[src/rtl/stream_fork_pkg.sv]
// Shared definitions for the stream_fork slice: payload width default,
// statistics counter width/type and a saturating increment helper.
// The statistics counters only exist when STREAM_FORK_STAT_EN is defined.
package stream_fork_pkg;

    localparam int DW_DEFAULT = 11;
    localparam int STAT_W     = 16;

    typedef logic [STAT_W-1:0] stat_t;

    // Increment a statistics counter, sticking at all-ones instead of wrapping
    function automatic stat_t sat_inc(input stat_t value, input logic en);
        if (en && (value != '1)) begin
            return value + stat_t'(1);
        end
        return value;
    endfunction

endpackage

[src/rtl/fork_fifo.sv]
// One branch buffer of stream_fork: DEPTH-entry FIFO with extended pointers.
// Pointers carry one extra wrap bit so full and empty are distinguishable
// without an occupancy counter. A full FIFO refuses a push even when it pops
// in the same cycle, which keeps full off any combinational pop path.
module fork_fifo
    import stream_fork_pkg::*;
#(
    parameter int DW    = DW_DEFAULT,
    parameter int DEPTH = 2
) (
    input  logic          clk,
    input  logic          rst,
    input  logic          i_push,
    input  logic [DW-1:0] i_dat,
    input  logic          i_pop,
    output logic          o_full,
    output logic          o_empty,
    output logic [DW-1:0] o_dat
);

    localparam int AW = $clog2(DEPTH);
    localparam logic [AW:0] PTR_ONE = {{AW{1'b0}}, 1'b1};

    logic [AW:0]   r_wr;
    logic [AW:0]   r_rd;
    logic [DW-1:0] r_mem [DEPTH];
    logic          w_do_push;
    logic          w_do_pop;

    assign o_full    = (r_wr[AW] != r_rd[AW]) && (r_wr[AW-1:0] == r_rd[AW-1:0]);
    assign o_empty   = (r_wr == r_rd);
    assign w_do_push = i_push && !o_full;
    assign w_do_pop  = i_pop && !o_empty;
    assign o_dat     = r_mem[r_rd[AW-1:0]];

    // Advance write/read pointers; reset empties the buffer at once
    always_ff @(posedge clk or negedge rst) begin
        if (!rst) begin
            r_wr <= '0;
            r_rd <= '0;
        end else begin
            if (w_do_push) r_wr <= r_wr + PTR_ONE;
            if (w_do_pop)  r_rd <= r_rd + PTR_ONE;
        end
    end

    // Payload storage is left unreset; only the pointers decide validity
    always_ff @(posedge clk) begin
        if (w_do_push) r_mem[r_wr[AW-1:0]] <= i_dat;
    end

endmodule

[src/rtl/stream_fork.sv]
// stream_fork: duplicates one valid/ready stream onto two branches, each
// buffered by its own fork_fifo so the branches drain independently.
// Upstream ready comes only from registered state (FIFO pointers and a
// run flag), never from rdy1/rdy2.
// Optional feature macro: STREAM_FORK_STAT_EN adds saturating transfer
// counters cnt1/cnt2 and a stall-cycle counter.
module stream_fork
    import stream_fork_pkg::*;
#(
    parameter int DW    = DW_DEFAULT,
    parameter int DEPTH = 2
) (
    input  logic          clk,
    input  logic          rst,
    input  logic          i_dval,
    output logic          i_rdy,
    input  logic [DW-1:0] i_dat,
    output logic          dval1,
    input  logic          rdy1,
    output logic [DW-1:0] d1,
    output logic          dval2,
    input  logic          rdy2,
    output logic [DW-1:0] d2
`ifdef STREAM_FORK_STAT_EN
    ,
    output stat_t         cnt1,
    output stat_t         cnt2,
    output stat_t         stall
`endif
);

    logic r_run;
    logic w_push;
    logic w_full1;
    logic w_full2;
    logic w_empty1;
    logic w_empty2;

    // Ready stays low through reset and rises on the first edge afterwards
    always_ff @(posedge clk or negedge rst) begin
        if (!rst) r_run <= 1'b0;
        else      r_run <= 1'b1;
    end

    assign i_rdy  = r_run && !w_full1 && !w_full2;
    assign w_push = i_dval && i_rdy;
    assign dval1  = !w_empty1;
    assign dval2  = !w_empty2;

    fork_fifo #(.DW(DW), .DEPTH(DEPTH)) u_fifo1 (
        .clk     (clk),
        .rst     (rst),
        .i_push  (w_push),
        .i_dat   (i_dat),
        .i_pop   (rdy1),
        .o_full  (w_full1),
        .o_empty (w_empty1),
        .o_dat   (d1)
    );

    fork_fifo #(.DW(DW), .DEPTH(DEPTH)) u_fifo2 (
        .clk     (clk),
        .rst     (rst),
        .i_push  (w_push),
        .i_dat   (i_dat),
        .i_pop   (rdy2),
        .o_full  (w_full2),
        .o_empty (w_empty2),
        .o_dat   (d2)
    );

`ifdef STREAM_FORK_STAT_EN
    stat_t r_cnt1;
    stat_t r_cnt2;
    stat_t r_stall;

    // Count branch transfers and upstream stall cycles, saturating at all-ones
    always_ff @(posedge clk or negedge rst) begin
        if (!rst) begin
            r_cnt1  <= '0;
            r_cnt2  <= '0;
            r_stall <= '0;
        end else begin
            r_cnt1  <= sat_inc(r_cnt1, dval1 && rdy1);
            r_cnt2  <= sat_inc(r_cnt2, dval2 && rdy2);
            r_stall <= sat_inc(r_stall, i_dval && !i_rdy);
        end
    end

    assign cnt1  = r_cnt1;
    assign cnt2  = r_cnt2;
    assign stall = r_stall;
`endif

endmodule

[config.mk]
export PLATFORM = asap7
export DESIGN_NAME = stream_fork
export DESIGN_NICKNAME = d
export VERILOG_FILES = /design/src/rtl/stream_fork_pkg.sv /design/src/rtl/fork_fifo.sv /design/src/rtl/stream_fork.sv
export SDC_FILE = /design/constraint.sdc
export NUM_CORES = 1
export LEC_CHECK = 0
export BUFFER_PORTS_ARGS = -buffer_cell BUFx4_ASAP7_75t_R
export CELL_PAD_IN_SITES_DETAIL_PLACEMENT = 1
export CELL_PAD_IN_SITES_GLOBAL_PLACEMENT = 2
export CORE_MARGIN = 1
export CORE_UTILIZATION = 33
export CORNER = BC
export DETAILED_ROUTE_END_ITERATION = 10
export PLACE_DENSITY_LB_ADDON = 0.3
export SYNTH_ARGS = -nofsm -noshare
export SYNTH_HDL_FRONTEND = slang
export SYNTH_SLANG_ARGS = --single-unit
[constraint.sdc]
# times in ps, capacitances in fF
create_clock -name clk -period 185 [get_ports clk]
set_input_delay 18.5 -clock clk [delete_from_list [all_inputs] [get_ports clk]]
set_output_delay 18.5 -clock clk [all_outputs]
set_load 2 [all_outputs]
## Word-level counts from Yosys, hierarchy flattened

Memories as Yosys holds them, arrays and structs flattened.
Cells that the tools add are included.

| storage, ports and cells | value |
|---|---|
| bits in read-only memories | 0 |
| bits in registers | 9 |
| memories kept | 2 |
| RAM bits | 44 |
| bits of input ports | 16 |
| bits in latches | 0 |
| logic and storage cells | 34 |
| output and inout port bits | 25 |

| operators by class | value |
|---|---|
| equality and inequality tests | 6 |
| divide/modulo/power cells | 0 |
| muxes and demuxes | 4 |
| multipliers | 0 |
| reduce and logical (&&, ||, !) cells | 13 |
| add/subtract/negate cells | 4 |
| order comparisons | 0 |
| shift-type cells | 0 |
| bitwise operators | 0 |

Memories:

| name | words | bits a word | rd ports | clocked after memory_dff | write ports | line | source |
|---|---|---|---|---|---|---|---|
| u_fifo1.r_mem | 2 | 11 | 1 | 0 | 1 | fork_fifo.sv:26 | `logic [DW-1:0] r_mem [DEPTH];` |
| u_fifo2.r_mem | 2 | 11 | 1 | 0 | 1 | fork_fifo.sv:26 |  |

Operators with widths:

| operator | count |
|---|---|
| 1-bit logical AND | 9 |
| 2-bit by 1-bit adder with 2-bit output, second input constant | 4 |
| 2-bit equality test | 2 |
| 1-bit logical NOT | 4 |
| 1-bit 2-to-1 mux | 4 |
| 1-bit equality test | 2 |
| 1-bit != test | 2 |

## Longest topological paths before layout

Gate-level depths: netlist of the first run.

| depth | value |
|---|---|
| depth in word-level cells | 9 |
| mapped depth | 7 |
| gate-level depth less buffers | 5 |

## Cells and area by module

Synthesis of the first run repeated with hierarchy kept, for this count alone.

| unflattened totals | value |
|---|---|
| cell total of the unflattened synthesis | 292 |
| area total of the unflattened synthesis | 40.051 sq um |

By module, submodules not included:

| module | seq. area each (sq um) | instances | area an instance (sq um) | cells an instance |
|---|---|---|---|---|
| fork_fifo | 7.932 | 2 | 19.552 | 143 |
| stream_fork | 0.379 | 1 | 0.948 | 6 |

## Worst setup path before layout of the first run

No wires, ideal clock.

| path | value |
|---|---|
| kind | reg2reg |
| start | register u_fifo2.r_wr[0] |
| end | memory u_fifo2.r_mem[0][0] (netlist name) |
| setup time | 15.0 ps |
| slack | 0.3 ps |
| data arrival time | 169.7 ps |
| clock period less this slack | 184.7 ps |
| stages on the path, launching flop included | 7 |
| buffers on the path | 1 |
| data required time | 170.0 ps |
| cells stage by stage | DFFASRHQNx1 XNOR2x1 AO221x2 INVx3 BUFx6f AND4x1 AO21x2 |

| on the way | value |
|---|---|
| cells in the longest elaborated chain, start to end | 8 |

RTL lines:

| item | line | source |
|---|---|---|
| start, declared | fork_fifo.sv:24 | `logic [AW:0] r_wr;` |
| start signal, assigned | fork_fifo.sv:42 | `if (w_do_push) r_wr <= r_wr + PTR_ONE;` |
| 1-bit equality test | fork_fifo.sv:30 | `assign o_full = (r_wr[AW] != r_rd[AW]) && (r_wr[AW-1:0] == r_rd[AW-1:0]);` |
| 1-bit logical AND | fork_fifo.sv:30 |  |
| 1-bit logical NOT | stream_fork.sv:45 | `assign i_rdy = r_run && !w_full1 && !w_full2;` |
| 1-bit logical AND | stream_fork.sv:45 |  |
| named net i_rdy | stream_fork.sv:16 | `output logic i_rdy,` |
| 1-bit logical AND | stream_fork.sv:46 | `assign w_push = i_dval && i_rdy;` |
| 1-bit logical AND | fork_fifo.sv:32 | `assign w_do_push = i_push && !o_full;` |
| 1-bit 2-to-1 mux | fork_fifo.sv:49 | `if (w_do_push) r_mem[r_wr[AW-1:0]] <= i_dat;` |
| 1-bit 2-to-1 mux (implied by the code) | fork_fifo.sv:49 |  |
| end, declared | fork_fifo.sv:26 |  |

The timed path passes the listed nets, and every way through them passes these cells.

## Final worst setup path of the first run

| path | value |
|---|---|
| start | register u_fifo1.r_rd[0] |
| end | register u_fifo2.r_wr[1] |

| on the way | value |
|---|---|
| cells in the longest elaborated chain, start to end | 7 |

RTL lines:

| item | line | source |
|---|---|---|
| start, declared | fork_fifo.sv:25 | `logic [AW:0] r_rd;` |
| start signal, assigned | fork_fifo.sv:43 | `if (w_do_pop) r_rd <= r_rd + PTR_ONE;` |
| 1-bit equality test | fork_fifo.sv:30 |  |
| 1-bit logical AND | fork_fifo.sv:30 |  |
| 1-bit logical NOT | stream_fork.sv:45 |  |
| 1-bit logical AND (2 in a row) | stream_fork.sv:45 |  |
| 1-bit logical AND | stream_fork.sv:46 |  |
| 1-bit logical AND | fork_fifo.sv:32 |  |

Every way passes these cells.
A chain may end at the register's enable or synchronous reset.

==> results.md, run 1 <==
* Worst Tran Pin Value at 52.1 ps
* CP max stage delay at 49 ps
* Layout Nets at 391
* DR DRC count at 0
* Dpl cells at 404
* Cells after synthesis at 284
* DR top layer: M5
* Starting Density at 33.9%
* Design area at 50.3 um2
* Leak at 0.0315 uW
* M3 WL at 425 um
* Gr usage total at 6.65%
* Worst Setup Start Kind: flip-flop
* Period minus WS final at 202 ps
* Clock skew at 4.83 ps
* CP max stage cell: DFFASRHQNx1
* Kind of critical path: reg2reg
* Slew Limit Fails at 0
* Worst-path maximum fanout at 3
* Clock buffer depth at 2
* Die Span Y at 12.5 um
* Cell Area, Placed at 42.8 um2
* Layout cell share with drive strength beyond 1 at 47.9%
* Period utilization at 109%
* # diodes at 0
* FF-to-FF path depth at 6
* Fraction of the yosys area taken by sequential cells at 44.5%
* Row Count at 38
* Pre-CTS WS at -0.171 ps
* Cell mode on critical path: BUFx3
* Port Buffers at 40
* Synthesis-to-layout area growth at 37.8%
* CTS tree: built
* Skew-Pair Late Insertion Delay at 45 ps
* Synth area leaders: DFFHQNx1 35%, DFFASRHQNx1 9.4%, NAND2x1 6.2%
* Warnings from Yosys at 1
* Reg2Reg Setup Slack at -17 ps
* VDD IR max at 15.1 mV
* First-pass GRT wire length at 1.30 mm
* Avg Synthesized Cell Area at 0.128 um2
* CP arrival at 235 ps
* M4 wire length at 45 um
* CP cell instances: BUFx3 -> XNOR2x1 -> AO221x2 -> BUFx3 -> OR3x2 -> XOR2x2
* Hold Startpoint: i_dat[0]
* Pre-antenna DRT Iters at 3
* CTS Buf Count at 5
* Largest net degree at the start of global routing at 27
* Vias at 2,747
* Req. time, crit path at 218 ps
* DR vias/cell at 6.08
* Distinct cells, synth at 24
* Run status: complete, but fails checks
* Slew HR at 83.7%
* CTS root buffer: BUFx2
* WP buf/inv at 2
* Setup violators final at 72
* Highest Clock Rate at 4950 MHz
* Core region area at 107 um2
* Routability cong. at 0.519
* Power density over the cells at 65,400 nW/um2
* Yosys top cell by area: DFFHQNx1
* Reg2Reg Launch Point: u_fifo1.r_rd[0]$_DFFE_PN0P_
* Yosys reg bits at 53
* Routed WL per cell at 1.94 um
* Number of global-route vias before repair at 2,646
* DR iter-0 viols at 71
* DRT Wirelength at 875 um
* Crit path max-delay family: flip-flops
* Hold WS at 1.69 ps
* Endpoint type of the worst setup path: flip-flop
* Clk pin slew, worst setup/hold paths at 40 ps
* Max Cap Violations at 0
* Worst min path class: in2reg
* Post-synthesis cell area at 36.5 um2
* Yosys top cell area share at 35.2%
* Total gr overflow at 0
* Dpl hpwl at 536 um
* Sink Count at 53
* # IOs at 41
* Final Hold Viols at 0
* RSZ-0062 raised after global routing: yes
* FF-to-FF End: u_fifo2.r_wr[1]$_DFFE_PN0P_
* Routed Antenna Nets at 0
* Setup ws final at -16.9 ps
* Failing checks: setup timing
* Chip Width at 12.5 um
* Worst hold path stage count at 3
* H-tree levels at 2
* Die ar. at 157 um2
* Final Non-Filler Cells at 452
* Hold worst-path end: u_fifo1.r_mem[1][0]$_DFFE_PP_
* Post-route M2 wirelength at 383 um
[worst register-to-register path, delay by kind of cell, from the launching register on]
family,cells,stage delay [ps]
DFF,1,49
xor gates and xnor gates,2,43
buffers and inverters,2,36
AOI/OAI and AO/OA,1,32
and+or+nand+nor,1,29
[per-stage QoR]
step	total power, uW	util (%)	setup TNS, ps
5_1_grt	3400	46.8	-1019
2_1_floorplan	2120	-	0
3_3_place_gp	2520	39.8	0
3_5_place_dp	2530	39.8	-0.371
6_report	3290	46.8	-649
4_1_cts	3090	44.6	-493
[metal layers]
layer | vias up | global-route usage (%)
M1 | 1096 | -
M6 | 0 | 0
M4 | 24 | 1.82
M5 | 0 | 1.56
M2 | 1535 | 15.5
M3 | 92 | 13.5
M7 | - | 0
[cell usage after synthesis]
library cell   n
AND2x2         1
AND3x1        24
AND4x1        22
AO21x1        24
AO21x2        18
AO221x2        1
AOI21x1        5
BUFx2         14
BUFx3          1
BUFx6f         5
DFFASRHQNx1    9
DFFHQNx1      44
INVx1         48
INVx3          1
NAND2x1       26
NOR2x1         2
OA211x2        2
OA21x2        22
OR3x1          1
OR3x2          1
TIEHIx1        1
XNOR2x1        2
XNOR2x2        6
XOR2x2         4
[what timing repair did]
action | 4_1_cts | 5_1_grt
hold buffers | 16 | 1
gates cloned | 3 | 7
resized for setup | 53 | 36
endpoints found under the hold margin | 31 | 1
setup endpoints to repair | 35 | 72
setup buffers | 9 | 4
pin swaps | 17 | 27
[state kept, by name, summed over array words and instances, names as in the netlist]
| name | flops |
|---|---|
| u_fifo1.r_mem | 22 |
| u_fifo2.r_mem | 22 |
| u_fifo1.r_rd | 2 |
| u_fifo1.r_wr | 2 |
| u_fifo2.r_rd | 2 |
| u_fifo2.r_wr | 2 |
| r_run | 1 |
[logic make-up (layout without fill, tap and decap cells)]
logic type	Yosys count	after routing	share of synthesized area (%)
AND/OR/NAND/NOR	77	78	19.4
AO/OA/AOI/OAI	72	72	19.6
buffers and inverters	69	151	11.0
flip-flops	53	53	44.5
XOR/XNOR	12	12	5.36
other	1	10	0.120
[report_power, final]
| group | switching [uW] | leakage [uW] | internal [uW] |
|---|---|---|---|
| sequential | 134 | 0.00800 | 799 |
| clock | 164 | 0.000850 | 122 |
| combinational | 888 | 0.0226 | 1180 |
| total | 1190 | 0.0315 | 2100 |
[layout make-up]
class | count | area (um2)
Sequential cell | 53 | 16.2
Tap cell | 76 | 2.22
Inverter | 49 | 2.23
Timing Repair Buffer | 93 | 10.4
Clock inverter | 2 | 0.423
Tie cell | 10 | 0.437
Multi-Input combinational cell | 162 | 17.5
Timing Repair inverter | 1 | 0.0583
Fill cell | 721 | 57.2
Clock buffer | 6 | 0.802
[how the worst max path moves through the flow]
stage                                    endpoint                   startpoint  slack, ps  cells past startpoint
floorplan           u_fifo2.r_mem[0][0]$_DFFE_PP_  u_fifo2.r_wr[0]$_DFFE_PN0P_        0.3                      6
global placement    u_fifo2.r_mem[0][6]$_DFFE_PP_  u_fifo1.r_rd[1]$_DFFE_PN0P_          3                      4
detailed placement  u_fifo1.r_mem[0][7]$_DFFE_PP_  u_fifo1.r_rd[0]$_DFFE_PN0P_       -0.2                      5
CTS                   u_fifo2.r_wr[1]$_DFFE_PN0P_  u_fifo1.r_rd[0]$_DFFE_PN0P_        -16                      6
global route                                i_rdy  u_fifo1.r_rd[0]$_DFFE_PN0P_        -22                      5
finish                u_fifo2.r_wr[1]$_DFFE_PN0P_  u_fifo1.r_rd[0]$_DFFE_PN0P_        -17                      6
[cells in the final DEF (no fill, tap or decap), types with 10 or more instances in the layout]
cell	instances
INVx1	47
BUFx4	21
AO21x2	18
NAND2x2	20
TIEHIx1	10
OA21x2	22
AO21x1	24
BUFx2	22
AND4x1	22
AND3x1	24
BUFx6f	29
BUFx3	23
DFFHQNx1	44
Note: power is estimated with default switching activity, not from simulation.
==> run 2: changes to the inputs <==
- SETUP_SLACK_MARGIN: unset -> 40.0
==> results.md, run 2 (synthesis results as in run 1) <==
* CTS tree: built (unchanged)
* Slew HR at 81.2% (was 83.7%)
* Worst min path class: in2reg (unchanged)
* Highest Clock Rate at 4950 MHz (about the same)
* Layout cell share with drive strength beyond 1 at 46.3% (was 47.9%)
* Pre-antenna DRT Iters at 2 (was 3)
* Max Cap Violations at 0 (unchanged)
* Period minus WS final at 202 ps (about the same)
* Number of global-route vias before repair at 2,636 (was 2,646)
* Core region area at 107 um2 (unchanged)
* Worst Tran Pin Value at 60.2 ps (was 52.1 ps)
* WP buf/inv at 3 (was 2)
* Vias at 2,733 (was 2,747)
* Hold Startpoint: i_dat[7] (was i_dat[0])
* CP max stage cell: DFFASRHQNx1 (unchanged)
* DRT Wirelength at 846 um (was 875 um)
* Row Count at 38 (unchanged)
* Sink Count at 53 (unchanged)
* Dpl hpwl at 528 um (was 536 um)
* Worst-path maximum fanout at 4 (was 3)
* Slew Limit Fails at 0 (unchanged)
* DR iter-0 viols at 34 (was 71)
* FILL cells at 729 (was 721)
* Final Hold Viols at 0 (unchanged)
* Starting Density at 33.9% (unchanged)
* Endpoint type of the worst setup path: output pin (was flip-flop)
* Multi-input gate area at 17.4 um2 (was 17.5 um2)
* Commonest non-fill, non-tap cell in the layout: INVx1 (unchanged)
* VDD IR max at 14.0 mV (was 15.1 mV)
* Most frequent cells in the layout: 48 x INVx1, 44 x DFFHQNx1, 37 x BUFx6f (was 47 x INVx1, 44 x DFFHQNx1, 29 x BUFx6f)
* Reg area at 16.2 um2 (unchanged)
* Power density over the cells at 65,800 nW/um2 (was 65,400 nW/um2)
* First-pass GRT wire length at 1.30 mm (about the same)
* DR DRC count at 0 (unchanged)
* # IOs at 41 (unchanged)
* Port Buffers at 40 (unchanged)
* DR vias/cell at 5.99 (was 6.08)
* Worst Setup Start Kind: flip-flop (unchanged)
* H-tree levels at 2 (unchanged)
* Kind of critical path: reg2out (was reg2reg)
* Crit path max-delay family: flip-flops (unchanged)
* Reg2Reg Setup Slack at -17 ps (about the same)
* Synthesis-to-layout area growth at 37.3% (was 37.8%)
* FF-to-FF End: u_fifo2.r_wr[1]$_DFFE_PN0P_ (unchanged)
* Failing checks: setup timing (unchanged)
* Final Util at 46.6% (was 46.8%)
* Setup violators final at 67 (was 72)
* Reg2Reg Launch Point: u_fifo1.r_rd[0]$_DFFE_PN0P_ (unchanged)
* Setup ws final at -16.9 ps (about the same)
* Largest net degree at the start of global routing at 27 (unchanged)
* FF-to-FF path depth at 6 (unchanged)
* Routability cong. at 0.512 (was 0.519)
* Run status: complete, but fails checks (unchanged)
* Gr usage total at 6.70% (was 6.65%)
* CP cell instances: BUFx3 -> XNOR2x1 -> AO221x2 -> INVx5 -> BUFx6f (was BUFx3 -> XNOR2x1 -> AO221x2 -> BUFx3 -> OR3x2 -> XOR2x2)
* Clock buffer depth at 2 (unchanged)
* RSZ-0062 raised after global routing: yes (unchanged)
* Die Span Y at 12.5 um (unchanged)
* CTS root buffer: BUFx2 (unchanged)
* Routed Antenna Nets at 0 (unchanged)
* Worst hold path stage count at 3 (unchanged)
* Req. time, crit path at 167 ps (was 218 ps)
* Final setup TNS at -516 ps (was -649 ps)
* Routed WL per cell at 1.86 um (was 1.94 um)
* Chip Width at 12.5 um (unchanged)
* Die ar. at 157 um2 (unchanged)
* CTS Buf Count at 5 (unchanged)
* Hold worst-path end: u_fifo1.r_mem[1][7]$_DFFE_PP_ (was u_fifo1.r_mem[1][0]$_DFFE_PP_)
* # diodes at 0 (unchanged)
* Period utilization at 109% (about the same)
* Skew-Pair Late Insertion Delay at 43 ps (was 45 ps)
* Clock skew at 4.64 ps (was 4.83 ps)
* Leak at 0.0318 uW (was 0.0315 uW)
* CP arrival at 183 ps (was 235 ps)
* Clk pin slew, worst setup/hold paths at 34 ps (was 40 ps)
* Total gr overflow at 0 (unchanged)
* Layout Nets at 396 (was 391)
* CP max stage delay at 44 ps (was 49 ps)
==> run 2: how the worst max path moves through the flow <==
stage                                      startpoint                            end  slack (ps)  cells past startpoint
after global placement    u_fifo2.r_rd[0]$_DFFE_PN0P_    u_fifo2.r_wr[0]$_DFFE_PN0P_           3                      5
after CTS                 u_fifo2.r_rd[0]$_DFFE_PN0P_                          d2[2]         -12                      4
final                     u_fifo1.r_rd[0]$_DFFE_PN0P_                          i_rdy         -17                      5
after floorplan           u_fifo2.r_wr[0]$_DFFE_PN0P_  u_fifo2.r_mem[0][0]$_DFFE_PP_         0.9                      6
after global routing      u_fifo1.r_rd[0]$_DFFE_PN0P_                          i_rdy         -23                      5
after detailed placement  u_fifo1.r_rd[0]$_DFFE_PN0P_  u_fifo1.r_mem[0][3]$_DFFE_PP_         0.2                      6
==> run 2: tightest hold or removal path, stage by stage <==
cell	delay, ps
BUFx4	18
AND3x1	11
AO21x1	12
==> run 2: area by class of cell <==
class	instances	area share, %
multi-input combinational	163	34.7
inverter	49	4.43
sequential	53	32.4
tie	10	0.874
tap	76	4.43
clock inverter	1	0.0874
timing repair inverter	1	0.233
clock buffer	6	0.961
timing repair buffer	97	21.9
==> run 2: report_power, final <==
part | switching (uW) | leakage (uW) | internal [uW]
Sequential | 116 | 0.00800 | 798
Combinational | 909 | 0.0234 | 1290
Clock | 136 | 0.000321 | 51.4
==> run 2: repair_timing <==
item / 4_1_cts / 5_1_grt
cloned: 4 / 3
hold buffers: 5 / 5
gates resized for setup: 34 / 49
setup buffers: 19 / 10
pin swaps: 28 / 37
setup endpoints to repair: 75 / 77
hold endpoints to repair: 11 / 6
==> run 2: metrics by stage <==
stage,power (uW),hold WS (ps),worst slack [ps],area [um2],cells
2_1_floorplan,2140,1.60,0.906,37.1,293
3_3_place_gp,2520,25.6,2.55,42.7,403
3_5_place_dp,2530,25.2,0.174,42.7,403
4_1_cts,3030,0.187,-11.7,46.8,438
5_1_grt,3420,0.0155,-23.4,50.1,456
6_report,3300,2.51,-16.9,50.1,456
==> run 2: layer usage <==
metal	part of all wire, %	vias to the layer above	track usage [%]	routed length, um
M7	0	-	0	0
M6	0	0	0	0
M5	2.6	0	1.91	22
M4	5.7	25	2.03	48
M3	50	86	13.5	420
M2	42	1515	15.2	355
M1	-	1107	-	-
==> run 3: changes to the inputs <==
- CORE_UTILIZATION: 33 -> 40
- CTS_CLUSTER_DIAMETER: unset -> 5
- clock period: 185 -> 260 ps (I/O delays scaled with it)
==> results.md, run 3 (synthesis results as in run 1) <==
* Crit path max-delay family: flip-flops (unchanged)
* First-pass GRT wire length at 1.18 mm (was 1.30 mm)
* Leak at 0.0254 uW (was 0.0318 uW)
* Gr busiest metal: M2 (unchanged)
* VDD IR max at 7.92 mV (was 14.0 mV)
* Req. time, crit path at 234 ps (was 167 ps)
* # IOs at 41 (unchanged)
* M3 Track Usage GR at 13.3% (was 13.5%)
* Setup violators final at 0 (was 67)
* Worst min path class: in2reg (unchanged)
* Pre-CTS WS at 51.4 ps (was 0.174 ps)
* Worst Setup Start Kind: flip-flop (unchanged)
* Total gr overflow at 0 (unchanged)
* Die ar. at 133 um2 (was 157 um2)
* Pre-antenna DRT Iters at 2 (unchanged)
* Period minus WS final at 213 ps
* Row Count at 35 (was 38)
* Layout cell share with drive strength beyond 1 at 36.8% (was 46.3%)
* Post-route M2 wirelength at 315 um (was 355 um)
* Starting Density at 40.6% (was 33.9%)
* CTS Buf Count at 5 (unchanged)
* Commonest non-fill, non-tap cell in the layout: INVx1 (unchanged)
* Setup ws final at 47.1 ps (was -16.9 ps)
* Clock buffer depth at 2 (unchanged)
* Core region area at 89.8 um2 (was 107 um2)
* Number of global-route vias before repair at 2,443 (was 2,636)
* Endpoint type of the worst setup path: output pin (unchanged)
* Clock skew at 6.11 ps (was 4.64 ps)
* Final Util at 49.1% (was 46.6%)
* Port Buffers at 40 (unchanged)
* Largest net degree at the start of global routing at 27 (unchanged)
* DR DRC count at 0 (unchanged)
* Final setup TNS at 0 ps (was -516 ps)
* Layout Nets at 357 (was 396)
* CP max stage cell: DFFASRHQNx1 (unchanged)
* Slew HR at 77.4% (was 81.2%)
* Clk pin slew, worst setup/hold paths at 37 ps (was 34 ps)
* CP cell instances: XNOR2x1 -> AO221x2 -> INVx5 -> BUFx4 (was BUFx3 -> XNOR2x1 -> AO221x2 -> INVx5 -> BUFx6f)
* Vias at 2,547 (was 2,733)
* Gr usage total at 6.76% (was 6.70%)
* Chip Width at 11.5 um (was 12.5 um)
* Design Power at 1990 uW (was 3300 uW)
* WP buf/inv at 2 (was 3)
* M4 GRT Util at 2.08% (was 2.03%)
* Hold WS at 7.39 ps (was 2.51 ps)
* Max Cap Violations at 0 (unchanged)
* Skew-Pair Late Insertion Delay at 44 ps (was 43 ps)
* H-tree levels at 2 (unchanged)
* M4 wire length at 40 um (was 48 um)
* Sink Count at 53 (unchanged)
* CP arrival at 187 ps (was 183 ps)
* Run status: complete, no violations (was complete, but fails checks)
* CTS tree: built (unchanged)
* Power density over the cells at 45,200 nW/um2 (was 65,800 nW/um2)
* Routed Antenna Nets at 0 (unchanged)
* Period utilization at 81.9%
* DR vias/cell at 6.18 (was 5.99)
* Worst-path maximum fanout at 10 (was 4)
* Most frequent cells in the layout: 48 x INVx1, 44 x DFFHQNx1, 40 x BUFx4 (was 48 x INVx1, 44 x DFFHQNx1, 37 x BUFx6f)
* Worst Tran Pin Value at 72.3 ps (was 60.2 ps)
* DR iter-0 viols at 53 (was 34)
* # diodes at 0 (unchanged)
* Die Span Y at 11.5 um (was 12.5 um)
* Highest Clock Rate at 4700 MHz
* DRT Wirelength at 728 um (was 846 um)
* M2 Usage GRT at 15.9% (was 15.2%)
* RSZ-0062 raised after global routing: yes (unchanged)
* CP max stage delay at 53 ps (was 44 ps)
* Routed WL per cell at 1.77 um (was 1.86 um)
* Slew Limit Fails at 0 (unchanged)
* Routability cong. at 0.510 (was 0.512)
* Final Hold Viols at 0 (unchanged)
* M3 WL at 349 um (was 420 um)
* CTS root buffer: BUFx2 (unchanged)
* Kind of critical path: reg2out (unchanged)
* Synthesis-to-layout area growth at 20.8% (was 37.3%)
* Dpl hpwl at 501 um (was 528 um)
## run 3: changes by cell type in the layout (fill, tap and decap cells not counted), sizes merged
cell | before | now
BUF | 103 | 68
INV | 51 | 50
NAND2 | 27 | 26
OR3 | 3 | 2
## run 3: worst paths after layout
kind | startpoint | to | slack, ps | depth (start not counted)
worst max-delay path | u_fifo2.r_rd[0]$_DFFE_PN0P_ | i_rdy | 47 | 4
worst min-delay path | rdy1 | u_fifo1.r_rd[0]$_DFFE_PN0P_ | 7 | 4
worst max register to register | u_fifo1.r_wr[1]$_DFFE_PN0P_ | u_fifo1.r_mem[0][7]$_DFFE_PP_ | 50 | 5
worst min register to register | u_fifo1.r_mem[0][2]$_DFFE_PP_ | u_fifo1.r_mem[0][2]$_DFFE_PP_ | 38 | 1
max in group asynchronous | rst | u_fifo1.r_wr[0]$_DFFE_PN0P_ | 230 | 4
min in group asynchronous | rst | u_fifo1.r_rd[0]$_DFFE_PN0P_ | 13 | 4
## run 3: power by group
part | total (uW) | switching (uW) | internal [uW]
combinational | 1150 | 523 | 632
sequential | 647 | 79.0 | 568
clock | 191 | 99.7 | 91.8
total | 1990 | 701 | 1290
## run 3: timing repair
| item | in CTS | in global routing |
|---|---|---|
| setup endpoints to repair | 1 | 14 |
| hold endpoints to repair | 11 | 5 |
| pin swaps | 1 | 3 |
| gates cloned | 1 | 0 |
| hold buffers | 4 | 1 |
| setup buffers | 7 | 3 |
| resized for setup | 2 | 4 |
## run 3: per-layer routing
| metal | share of wire, % | vias up |
|---|---|---|
| M5 | 3.0 | 0 |
| M4 | 5.5 | 24 |
| M3 | 48 | 90 |
| M7 | 0 | - |
| M2 | 43 | 1406 |
| M6 | 0 | 0 |
| M1 | - | 1027 |
## run 3: through the flow
step                std cells  instance area [um2]
floorplan                 293                 36.9
global placement          388                 41.6
detailed placement        388                 41.6
CTS                       408                 43.6
global route              412                 44.1
finish                    412                 44.1
## run 3: cell type report
type,instances,area (um2)
tap,70,2.04
inverter,49,2.20
timing repair buffer,60,5.85
sequential,53,16.2
clock buffer,8,0.991
fill,637,45.8
timing repair inverter,1,0.0583
multi-input combinational,161,16.2
tie,10,0.437
## run 3: worst min-delay path, delay by kind of cell
kind                   cells  cell delay (ps)
AO/OA/AOI/OAI              1                7
buffers and inverters      2               28
AND/OR/NAND/NOR            1                6
